--- config.mk ---
export PLATFORM = ihp-sg13g2
export DESIGN_NAME = fetch_unit
export DESIGN_NICKNAME = d
export VERILOG_FILES = /design/src/rtl/fetch_unit.sv
export SDC_FILE = /design/constraint.sdc
export NUM_CORES = 1
export LEC_CHECK = 0
export ABC_AREA = 0
export BUFFER_PORTS_ARGS = -buffer_cell sg13g2_buf_4
export CAP_MARGIN = 20
export CORE_AREA = 24 24 188 256
export DETAILED_ROUTE_END_ITERATION = 6
export DIE_AREA = 0 0 212 280
export GPL_TIMING_DRIVEN = 0
export PLACE_DENSITY_LB_ADDON = 0.15
export RECOVER_POWER = 50
export SLEW_MARGIN = 5
export SYNTH_ARGS = -nofsm -noshare
export SYNTH_HDL_FRONTEND = slang
export SYNTH_SLANG_ARGS = --single-unit
--- constraint.sdc ---
create_clock -name clk -period 2.23 [get_ports clk]
set_input_delay 0.1115 -clock clk [delete_from_list [all_inputs] [get_ports clk]]
set_output_delay 0.1115 -clock clk [all_outputs]
set_load 0.02 [all_outputs]
--- src/rtl/fetch_unit.sv ---
// Instruction fetch stage: owns PCF, talks to instruction memory with a
// request/ready handshake, and drives the IF/ID pipeline register.
module fetch_unit #(
   parameter int              XLEN     = 32,
   parameter logic [XLEN-1:0] RESET_PC = '0
) (
   input  logic            clk,
   input  logic            reset,
   output logic [XLEN-1:0] IAddr,
   output logic            IReq,
   input  logic            IReady,
   input  logic [XLEN-1:0] IRData,
   input  logic            StallD,
   input  logic            FlushD,
   input  logic            RedirectValid,
   input  logic [XLEN-1:0] RedirectPC,
   output logic [XLEN-1:0] InstrD,
   output logic [XLEN-1:0] PCPlus8D,
   output logic            ValidD,
   output logic [XLEN-1:0] PCF
);

   typedef enum logic [1:0] {
      FETCH = 2'd0,
      DROP  = 2'd1,   // request in flight whose response must be discarded
      HOLD  = 2'd2    // response captured while decode was stalled
   } state_t;

   state_t          state, state_n;
   logic [XLEN-1:0] pcf_n;
   logic [XLEN-1:0] pend_pc, pend_pc_n;
   logic [XLEN-1:0] hold_instr, hold_instr_n;
   logic [XLEN-1:0] hold_pc8, hold_pc8_n;
   logic            load;
   logic [XLEN-1:0] load_instr, load_pc8;
   logic [XLEN-1:0] redirect_pc;

   // Word-align the redirect target by masking the low two bits.
   assign redirect_pc = RedirectPC & ~XLEN'(3);

   assign IAddr = PCF;
   assign IReq  = !reset && (state != HOLD);

   always_comb begin
      // NOTE: every signal gets a default before the case so no path can
      // leave it unassigned and infer a latch.
      state_n      = state;
      pcf_n        = PCF;
      pend_pc_n    = pend_pc;
      hold_instr_n = hold_instr;
      hold_pc8_n   = hold_pc8;
      load         = 1'b0;
      load_instr   = IRData;
      load_pc8     = PCF + XLEN'(8);

      case (state)
         FETCH: begin
            if (RedirectValid) begin
               if (IReady) begin
                  pcf_n = redirect_pc;
               end else begin
                  // Address must stay put until the outstanding request returns.
                  pend_pc_n = redirect_pc;
                  state_n   = DROP;
               end
            end else if (IReady) begin
               pcf_n = PCF + XLEN'(4);
               if (StallD) begin
                  hold_instr_n = IRData;
                  hold_pc8_n   = PCF + XLEN'(8);
                  state_n      = HOLD;
               end else begin
                  load = 1'b1;
               end
            end
         end

         DROP: begin
            if (RedirectValid) pend_pc_n = redirect_pc;
            if (IReady) begin
               pcf_n   = RedirectValid ? redirect_pc : pend_pc;
               state_n = FETCH;
            end
         end

         HOLD: begin
            if (RedirectValid) begin
               pcf_n   = redirect_pc;
               state_n = FETCH;
            end else if (!StallD) begin
               load       = 1'b1;
               load_instr = hold_instr;
               load_pc8   = hold_pc8;
               state_n    = FETCH;
            end
         end

         default: state_n = FETCH;
      endcase
   end

   always_ff @(posedge clk) begin
      // NOTE: sequential state uses non-blocking assignments so every
      // register samples the pre-edge values regardless of statement order.
      if (reset) begin
         state      <= FETCH;
         PCF        <= RESET_PC;
         pend_pc    <= '0;
         hold_instr <= '0;
         hold_pc8   <= '0;
         InstrD     <= '0;
         PCPlus8D   <= '0;
         ValidD     <= 1'b0;
      end else begin
         state      <= state_n;
         PCF        <= pcf_n;
         pend_pc    <= pend_pc_n;
         hold_instr <= hold_instr_n;
         hold_pc8   <= hold_pc8_n;
         // IF/ID register: flush beats stall beats load; otherwise a bubble.
         if (FlushD) begin
            InstrD <= '0;
            ValidD <= 1'b0;
         end else if (!StallD) begin
            if (load) begin
               InstrD   <= load_instr;
               PCPlus8D <= load_pc8;
               ValidD   <= 1'b1;
            end else begin
               ValidD <= 1'b0;
            end
         end
      end
   end

endmodule

==> reports/metrics.yaml, run 1 <==
status: "finished with violations"
violations: "fanout limit"
port_buffers: 194
viasPerCell: 6.25
groute.usage.overall_pct: 13.3
tightest_slew_ns: 0.387
switchingPower_mw: 1.78
pin_count: 200
cts-root-buf: "buf_8"
post_cts_resized: 0
slew_headroom_pct: 84.5
post-synth-top-area-cell: "dfrbpq_1"
grt_first_pass_wirelength_um: 88000
path_class: "flip-flop to flip-flop"
drtIter0Drc: 1055
fmax_mhz: 489
required_ns: 2.47
ant_nets: 0
ys_types: 35
grt_overflow_total: 0
seq_area_frac_synth_pct: 46.2
cts.path.max_buffers: 3
grt_antenna_before_repair: 0
cts_tree: "built"
switching_share_pct: 19.2
grt_max_degree: 17
r2r_slack_ns: 0.19
syn_to_final_growth_pct: 31.6
drive_above_1_share_pct: 8.57
pwr-share-comb_pct: 11.1
final_util_pct: 73.3
power.density_nw_per_um2: 340
yosys-top-cells-area: "dfrbpq_1, a21oi_1, nand2_1"
rsz0062_at_grt: "false"
crit_arrival_ns: 2.29
ys_warn_count: 1
clk_pin_slew_ns: 0.03
fanout_violations: 1
finalWorstSetupSlack_ns: 0.187
wl_per_cell_um: 30.3
htreeDepth: 5
multiInputGateArea_um2: 9410
peakVddDrop_mv: 3.56
power_mw: 9.24
whs_ns: 0.0943
rows: 60
synth_top_area_share_pct: 46.2
final_max_slew_viol_count: 0
clkPwrFrac_pct: 34.9
initial_core_util_pct: 55.7
seqCellArea_um2: 9550
n_fill_cell: 1745
power_frac_seq_pct: 53.9
hold_viol: 0
nets: 2042
wl_um: 59800
netlist_area_um2: 20700
die-area_um2: 59400
num_antenna_cells: 0
firstDrtPassIters: 5
syn_inst: 1372
endpoint_kind: "flip-flop"
fin_skew_ns: 0.00644
drcViolationCount: 0
first_global_vias: 11704
cts.sinks: 195
setup_violations: 0
vias: 12336
core_area_um2: 37100
die_x_um: 212
start_kind: "flip-flop"
p_leak_nw: 788
p_int_mw: 7.46
die_y_um: 280
place.gp.congestion: 0.551
synth_seq_cells: 195
dp_hpwl_um: 48100
avgSynthCellArea_um2: 15.1
maxCapViolations: 0
clkLatencyLatePin_ns: 0.38
numCtsBuffers: 49
place_ws_ns: 0.272
critPathMaxFanout: 8
n_tap_cell: 0
period_minus_slack_ns: 2.04
period_share_pct: 91.6
tns_ns: 0
min_path_type: "primary input to flip-flop"
==> layer usage <==
metal	share of wire [%]	wire length (µm)	vias to the layer above	track usage, %
Metal4	12	7430	14	2.15
Metal5	0.059	35	-	0
Metal2	50	29800	5717	35.8
Metal3	38	22500	772	17.4
Metal1	-	-	5833	-
==> registers in the layout, summed over array words and instances (netlist names) <==
register    cells
hold_instr     32
hold_pc8       32
IAddr          32
ValidD          1
pend_pc        32
InstrD         32
PCPlus8D       32
state           2
==> power groups by stage <==
stage | Combinational, mW | Clock (mW) | Sequential, mW
finish | 1.03 | 3.23 | 4.98
global route | 1.12 | 3.39 | 4.99
CTS | 1.08 | 3.23 | 4.98
detailed placement | 1.00 | 0 | 5.03
global placement | 0.930 | 0 | 5.02
floorplan | 0.530 | 0 | 5.04
==> critical path, stage by stage, from the launching register on <==
cell      delay [ns]
dfrbpq_1        0.17
buf_1           0.14
nand2b_1        0.24
nand2b_1        0.12
buf_1           0.13
buf_1           0.29
buf_1           0.22
buf_1           0.25
nand3_1         0.13
mux2_1          0.16
a21oi_1         0.07
==> repair_timing <==
action                                 4_1_cts  5_1_grt
endpoints found under the hold margin       70        0
hold buffers                                64        0
setup buffers                                0        0
==> cells in the final DEF, fill, tap and decap left out, types with 10 or more instances in the layout <==
cell type / n
buf_1: 346
dfrbpq_1: 195
tiehi: 195
nand2_1: 176
a21oi_1: 155
nor2_1: 146
o21ai_1: 117
nor3_1: 76
buf_4: 68
dlygate4sd3_1: 64
mux2_1: 53
nand3_1: 49
buf_8: 43
buf_2: 35
inv_1: 32
nand2b_1: 28
xnor2_1: 26
a21o_1: 23
a221oi_1: 23
nand4_1: 18
buf_16: 17
and2_1: 14
and3_1: 14
xor2_1: 11
nand3b_1: 10
==> through the flow <==
step / std cells / area, µm²
finish: 1973 / 27200
global route: 1973 / 27200
CTS: 1971 / 28100
detailed placement: 1855 / 25600
global placement: 1760 / 24900
floorplan: 1566 / 22100
==> area by class of cell <==
cell class / count / share of cell area (%)
Buffer: 169 / 5.56
Clock buffer: 49 / 5.53
Clock inverter: 3 / 0.0600
Inverter: 29 / 0.580
Multi-Input combinational cell: 978 / 34.6
Sequential cell: 195 / 35.1
Tie cell: 195 / 5.20
Timing Repair Buffer: 355 / 13.3
==> cell usage after synthesis <==
master / instances
nor3_1: 75
nand3b_1: 10
tiehi: 1
nor2_1: 146
nand2_1: 176
buf_16: 1
a22oi_1: 8
or3_1: 3
inv_1: 29
buf_4: 3
or4_1: 1
nand4_1: 18
buf_1: 113
o21ai_1: 117
nand2_2: 1
xor2_1: 11
nand3_1: 49
nand2b_1: 28
nor4_1: 7
buf_8: 10
dfrbpq_1: 195
a21o_1: 23
nor2_2: 2
and2_1: 14
xnor2_1: 26
nor2b_1: 4
or2_1: 3
a21oi_1: 155
a221oi_1: 23
nor3_2: 3
buf_2: 42
and4_1: 7
nor4_2: 1
and3_1: 14
mux2_1: 53
==> cells by family after synthesis <==
kind of cell	synth area share, %
buf+inv	8.15
simple gates	22.9
compound gates	15.4
flops	46.2
other cells	0.0351
mux	4.65
xor+xnor	2.60
==> final timing paths <==
| path | cells past startpoint | start | end |
|---|---|---|---|
| setup / recovery | 10 | state[0] | PCPlus8D[28] |
| hold / removal | 4 | IReady | state[0] |
| setup reg to reg | 10 | state[0] | PCPlus8D[28] |
| hold reg to reg | 1 | pend_pc[1] | pend_pc[1] |
(Power assumes the default switching activity.)
==> run 2, diff against run 1 <==
--- a/config.mk
+++ b/config.mk
@@ -5,12 +5,12 @@
 export SDC_FILE = /design/constraint.sdc
 export NUM_CORES = 1
 export LEC_CHECK = 0
-export ABC_AREA = 0
+export ABC_AREA = 1
 export BUFFER_PORTS_ARGS = -buffer_cell sg13g2_buf_4
 export CAP_MARGIN = 20
-export CORE_AREA = 24 24 188 256
+export CORE_AREA = 24 24 184 250
 export DETAILED_ROUTE_END_ITERATION = 6
-export DIE_AREA = 0 0 212 280
+export DIE_AREA = 0 0 208 274
 export GPL_TIMING_DRIVEN = 0
 export PLACE_DENSITY_LB_ADDON = 0.15
 export RECOVER_POWER = 50
==> run 2 against run 1 <==
Compared with the run above: the flow still finishes with violations (fanout limit); hold slack got worse by 0.050 ns; flip-flop and latch count unchanged; die area is 4.0% lower; first-iteration DRC count rose by 15%; clock-buffer cell count unchanged; critical endpoint is now InstrD[24].
==> reports/metrics.yaml, run 2 <==
status: "finished with violations"
violations: "fanout limit"
synth-xor-area-share_pct: 1.70  # -0.90 points
vias: 12170  # -1.3%
finalWorstSetupSlack_ns: 0.204  # +0.0168 ns
cts.path.max_buffers: 3  # unchanged
first_global_vias: 11516  # -1.6%
drcViolationCount: 0  # unchanged
wl_metal2_um: 29100  # -2.5%
port_buffers: 196  # +1.0%
post_synth_and_or_nand_nor_area_fraction_pct: 17.2  # -5.8 points
pin_count: 200  # unchanged
groute.usage.overall_pct: 13.5  # +0.22 points
switching_share_pct: 20.0  # +0.80 points
post-synth-top-count-cell: "a21oi_1"
hold_viol: 0  # unchanged
place_ws_ns: 0.239  # -0.0332 ns
final_max_slew_viol_count: 0  # unchanged
wl_per_cell_um: 29.9  # -1.3%
post-synth-top-area-cell: "dfrbpq_1"
required_ns: 2.44  # -0.03 ns
rsz0062_at_grt: "false"
ys_types: 30  # -14%
cts_tree: "built"
avgSynthCellArea_um2: 14.3  # -4.8%
dp_hpwl_um: 47200  # -1.8%
period_minus_slack_ns: 2.03  # -0.0168 ns
drtIter0Drc: 1214  # +15%
synth_compound_area_share_pct: 23.3  # +7.9 points
power.density_nw_per_um2: 360  # +5.9%
cts-root-buf: "buf_8"
fin_skew_ns: 0.00967  # +0.00322 ns
numCtsBuffers: 49  # unchanged
pwr-share-comb_pct: 11.7  # +0.6 points
r2r-start: "state[1]"
min_from: "IReady"
rows: 59  # -1.7%
syn_inst: 1370  # -0.15%
muxShareOfSynthArea_pct: 0  # -4.7 points
period_share_pct: 90.9  # -0.75 points
grt_max_degree: 17  # unchanged
power_frac_seq_pct: 53.9  # about the same
reg2reg_depth: 10  # unchanged
syn_to_final_growth_pct: 33.1
final_area_um2: 26100  # -3.9%
place.gp.congestion: 0.518  # -6.0%
critPathMaxFanout: 8  # unchanged
clkLatencyLatePin_ns: 0.38  # about the same
path_class: "flip-flop to flip-flop"
switchingPower_mw: 1.88  # +6.0%
peakVddDrop_mv: 10.9  # +200%
ant_nets: 0  # unchanged
synthFlopType: "dfrbpq_1"
synth_seq_cells: 195  # unchanged
fmax_mhz: 493  # +0.83%
p_int_mw: 7.52  # +0.75%
synthTopCellsByCount: "a21oi_1, nand2_1, dfrbpq_1"
endpoint_kind: "flip-flop"
die-area_um2: 57000  # -4.0%
crit_arrival_ns: 2.24  # -0.05 ns
max_stage_delay_ns: 0.25  # -0.04 ns
cts.sinks: 195  # unchanged
placedCellCount: 1851  # -0.22%
synth_top_area_share_pct: 48.6  # +2.4 points
setup_violations: 0  # unchanged
final_cells: 1965  # -0.41%
cp_slowest_cell: "nor2_1"
nets: 2034  # -0.39%
grt_overflow_total: 0  # unchanged
wl_um: 58800  # -1.7%
tns_ns: 0  # unchanged
layout_common_cells: "buf_1, a21oi_1, nand2_1, dfrbpq_1, tiehi"
r2r_slack_ns: 0.20  # +0.02 ns
netlist_area_um2: 19600  # -4.9%
htreeDepth: 5  # unchanged
p_leak_nw: 750  # -4.9%
core_area_um2: 35600  # -4.0%
clk_pin_slew_ns: 0.03  # about the same
drive_above_1_share_pct: 7.58  # -0.98 points
final_common_cell: "buf_1"
grt_antenna_before_repair: 0  # unchanged
grt_first_pass_wirelength_um: 86400  # -1.9%
hold_end: "state[0]"
start_kind: "flip-flop"
n_tap_cell: 0  # unchanged
viasPerCell: 6.19  # -0.94%
maxCapViolations: 0  # unchanged
power_mw: 9.40  # +1.8%
die_y_um: 274  # -2.1%
min_path_type: "primary input to flip-flop"
fanout_violations: 1  # unchanged
tightest_slew_ns: 0.371  # -0.0165 ns
ys_warn_count: 1  # unchanged
slew_headroom_pct: 85.2  # +0.66 points
die_x_um: 208  # -1.9%
metal3_length_um: 21200  # -5.9%
crit_path_cell_trace: "buf_1 > nor2_1 > nor4_1 > inv_1 > buf_1 > buf_1 > buf_1 > buf_1 > a21oi_1 > a221oi_1"
whs_path_depth: 4  # unchanged
firstDrtPassIters: 5  # unchanged
dr_wl_metal4_um: 8360  # +12%
yosys-top-cells-area: "dfrbpq_1, a21oi_1, o21ai_1"
crit_top_cell: "buf_1"
num_antenna_cells: 0  # unchanged
placed_area_um2: 24600  # -4.0%
clkPwrFrac_pct: 34.4  # -0.5 points
seq_area_frac_synth_pct: 48.6  # +2.4 points
initial_core_util_pct: 55.1  # -0.56 points
synth_comb_area_leader: "compound AO/OA/AOI/OAI gates"
rr_endpoint: "InstrD[24]"
run 2: cell types whose count changed in the layout (fill, tap and decap cells not counted), moves of 15 or more:
cell	change
nor2_1	-72
a21oi_1	+90
nand3_1	-16
mux2_1	-53
o21ai_1	+48
a221oi_1	+26
a21o_1	-18
nand2_1	+24
nor2b_1	+30
nand4_1	-15
nor3_1	-37
inv_1	+84
buf_2	-21
run 2: layout make-up:
cell class / count / area (µm²)
buffer: 142 / 1150
fill: 1710 / 9510
timing repair buffer: 349 / 3580
tie: 195 / 1420
sequential: 195 / 9550
clock buffer: 49 / 1500
multi-input combinational: 916 / 8280
inverter: 116 / 637
clock inverter: 3 / 16.3
run 2: power by group through the flow:
stage	Combinational, mW	Clock, mW	Sequential [mW]
finish	1.10	3.23	5.07
global route	1.20	3.38	5.08
CTS	1.17	3.24	5.07
detailed placement	1.09	0	5.11
global placement	1.00	0	5.11
floorplan	0.551	0	5.13
run 2: per-layer routing:
metal | track usage [%] | up-vias | part of all wire, %
Metal1 | - | 5764 | -
Metal4 | 3.67 | 21 | 14
Metal2 | 35.3 | 5579 | 50
Metal5 | 0 | - | 0.25
Metal3 | 17.0 | 806 | 36
run 2: kinds of logic (layout without fill, tap and decap cells):
| kind of cell | after synthesis | after routing |
|---|---|---|
| other | 1 | 195 |
| AO/OA/AOI/OAI | 472 | 472 |
| buffers and inverters | 258 | 659 |
| flip-flops | 195 | 195 |
| XOR/XNOR | 23 | 23 |
| AND/OR/NAND/NOR | 421 | 421 |
run 2: timing repair:
action,CTS,global route
hold endpoints to repair,95,0
resized for setup,0,0
hold buffers,62,0
setup buffers,0,0
run 2: how the worst max path moves through the flow:
| stage | slack (ns) | start | end | cells after the start |
|---|---|---|---|---|
| CTS | 0.32 | state[1] | PCPlus8D[19] | 12 |
| global route | 0.07 | state[1] | PCPlus8D[3] | 12 |
| floorplan | 0.88 | IAddr[3] | IAddr[17] | 10 |
| detailed placement | 0.24 | RedirectValid | hold_pc8[27] | 13 |
| global placement | 0.60 | IAddr[3] | IAddr[28] | 11 |
| finish | 0.20 | state[1] | InstrD[24] | 10 |
run 2: critical path: cells and delay by family (launching register included):
family / cells / cell delay, ns
flip-flops: 1 / 0.17
buffers and inverters: 6 / 0.98
AO/OA/AOI/OAI: 2 / 0.28
AND/OR/NAND/NOR: 2 / 0.42
run 2: stage by stage:
stage	util, %	hold slack (ns)
4_1_cts	76.0	0.0102
3_5_place_dp	68.9	0.280
5_1_grt	73.3	0.0137
3_3_place_gp	67.0	0.276
6_report	73.3	0.0446
2_1_floorplan	-	0.226
==> run 3, diff against run 2 <==
--- a/config.mk
+++ b/config.mk
@@ -6,7 +6,7 @@
 export NUM_CORES = 1
 export LEC_CHECK = 0
 export ABC_AREA = 1
-export BUFFER_PORTS_ARGS = -buffer_cell sg13g2_buf_4
+export BUFFER_PORTS_ARGS = -buffer_cell sg13g2_buf_2
 export CAP_MARGIN = 20
 export CORE_AREA = 24 24 184 250
 export DETAILED_ROUTE_END_ITERATION = 6
==> run 3 against run 2 <==
Compared with the run above: the flow still finishes with violations (fanout limit); critical path depth grew 2; power is essentially flat; via count shrank 0.39%; first-iteration DRC count shrank 5.6%; combinational power is essentially flat; global-route usage shrank 0.20 points; routed wire length shrank 1.0%; flip-flop and latch count is the same; highest routed layer unchanged; largest cell class unchanged; clock-buffer cell count is the same; largest power group unchanged; non-clock buffer count is the same; clock skew is essentially flat.
==> reports/metrics.yaml, run 3 (synthesized netlist as in run 2, its figures left out) <==
initial_core_util_pct: 55.1  # unchanged
endpoint_kind: "flip-flop"
firstDrtPassIters: 5  # unchanged
cts_tree: "built"
final_area_um2: 25800  # -1.4%
die_x_um: 208  # unchanged
drcViolationCount: 0  # unchanged
path_class: "flip-flop to flip-flop"
grt_overflow_total: 0  # unchanged
tightest_slew_ns: 0.387  # +0.0165 ns
num_antenna_cells: 0  # unchanged
pin_count: 200  # unchanged
crit_arrival_ns: 2.24  # about the same
power.density_nw_per_um2: 364  # +1.3%
slew_headroom_pct: 84.5  # -0.66 points
die-area_um2: 57000  # unchanged
period_minus_slack_ns: 1.99  # -0.0323 ns
place.gp.congestion: 0.520  # +0.29%
min_path_type: "primary input to flip-flop"
groute.usage.overall_pct: 13.3  # -0.20 points
required_ns: 2.47  # +0.03 ns
cts-root-buf: "buf_8"
status: "finished with violations"
dp_hpwl_um: 47100  # -0.39%
wl_per_cell_um: 29.6  # -1.0%
syn_to_final_growth_pct: 31.2
final_util_pct: 72.3  # -1.0 points
start_kind: "flip-flop"
grt_first_pass_wirelength_um: 85100  # -1.6%
n_tap_cell: 0  # unchanged
maxCapViolations: 0  # unchanged
wl_um: 58200  # -1.0%
core_area_um2: 35600  # unchanged
rsz0062_at_grt: "false"
ant_nets: 0  # unchanged
fin_skew_ns: 0.00972  # +0.0000546 ns
fmax_mhz: 501  # +1.6%
placedCellCount: 1851  # unchanged
nets: 2034  # unchanged
wl_metal2_um: 30300  # +4.2%
hold_viol: 0  # unchanged
finalWorstSetupSlack_ns: 0.236  # +0.0323 ns
vias: 12122  # -0.39%
grt_max_degree: 17  # unchanged
final_common_cell: "buf_1"
numCtsBuffers: 49  # unchanged
period_share_pct: 89.4  # -1.4 points
htreeDepth: 5  # unchanged
postCtsSetupBuffers: 0  # unchanged
drtIter0Drc: 1146  # -5.6%
rows: 59  # unchanged
first_global_vias: 11398  # -1.0%
critPathMaxFanout: 8  # unchanged
metal3_length_um: 21600  # +2.1%
cts.path.max_buffers: 3  # unchanged
place_ws_ns: 0.244  # +0.00545 ns
drive_above_1_share_pct: 7.53  # -0.051 points
final_cells: 1965  # unchanged
port_buffers: 196  # unchanged
cts.sinks: 195  # unchanged
setup_violations: 0  # unchanged
dr_wl_metal4_um: 6180  # -26%
clk_pin_slew_ns: 0.03  # about the same
violations: "fanout limit"
viasPerCell: 6.17  # -0.39%
placed_area_um2: 23500  # -4.3%
p_leak_nw: 753  # +0.50%
die_y_um: 274  # unchanged
peakVddDrop_mv: 24.0  # +120%
grt_antenna_before_repair: 0  # unchanged
fanout_violations: 1  # unchanged
post_cts_resized: 0  # unchanged
layout_common_cells: "buf_1, a21oi_1, nand2_1, dfrbpq_1, tiehi"
final_max_slew_viol_count: 0  # unchanged
tns_ns: 0  # unchanged
r2r_slack_ns: 0.24  # +0.03 ns
clkLatencyLatePin_ns: 0.38  # about the same
==> run 3: final timing paths <==
path | from | endpoint | cells past startpoint
worst max register to register | state[1] | PCPlus8D[3] | 12
worst max-delay path | state[1] | PCPlus8D[3] | 12
worst min-delay path | RedirectPC[30] | IAddr[30] | 4
worst min register to register | hold_instr[21] | hold_instr[21] | 2
==> run 3: final cells by class <==
class,count,area [µm²]
Fill cell,1794,9870
Sequential cell,195,9550
Multi-Input combinational cell,916,8280
Timing Repair Buffer,349,3220
Clock buffer,49,1500
Tie cell,195,1420
Buffer,142,1150
Inverter,116,637
Clock inverter,3,16.3
==> run 3: worst max-delay path, stage by stage, from the launching register on <==
cell	delay (ns)
dfrbpq_1	0.17
buf_1	0.11
inv_1	0.07
nor2_2	0.14
inv_1	0.11
nor2_1	0.15
buf_1	0.17
buf_2	0.13
buf_1	0.18
buf_2	0.15
buf_1	0.25
a21oi_1	0.13
a21oi_1	0.10
==> run 3: timing repair <==
action / 4_1_cts / 5_1_grt
hold buffers: 62 / 0
endpoints found under the setup margin: 0 / 0
hold endpoints to repair: 93 / 0
==> run 3: per-stage QoR <==
| stage | hold WS [ns] | power, mW |
|---|---|---|
| finish | 0.0672 | 9.39 |
| global route | 0.0378 | 9.65 |
| CTS | 0.0378 | 9.40 |
| detailed placement | 0.280 | 6.11 |
| global placement | 0.275 | 6.03 |
| floorplan | 0.226 | 5.68 |
==> run 3: where the power goes <==
part / switching (mW) / internal [mW]
clock network: 1.12 / 2.13
logic: 0.684 / 0.381
registers: 0.0945 / 4.98
==> run 3: per-layer routing <==
layer / vias to the layer above / part of all wire, % / GRT usage, %
Metal5: - / 0.098 / 0
Metal4: 6 / 11 / 1.79
Metal3: 700 / 37 / 17.2
Metal2: 5661 / 52 / 36.0
Metal1: 5755 / - / -
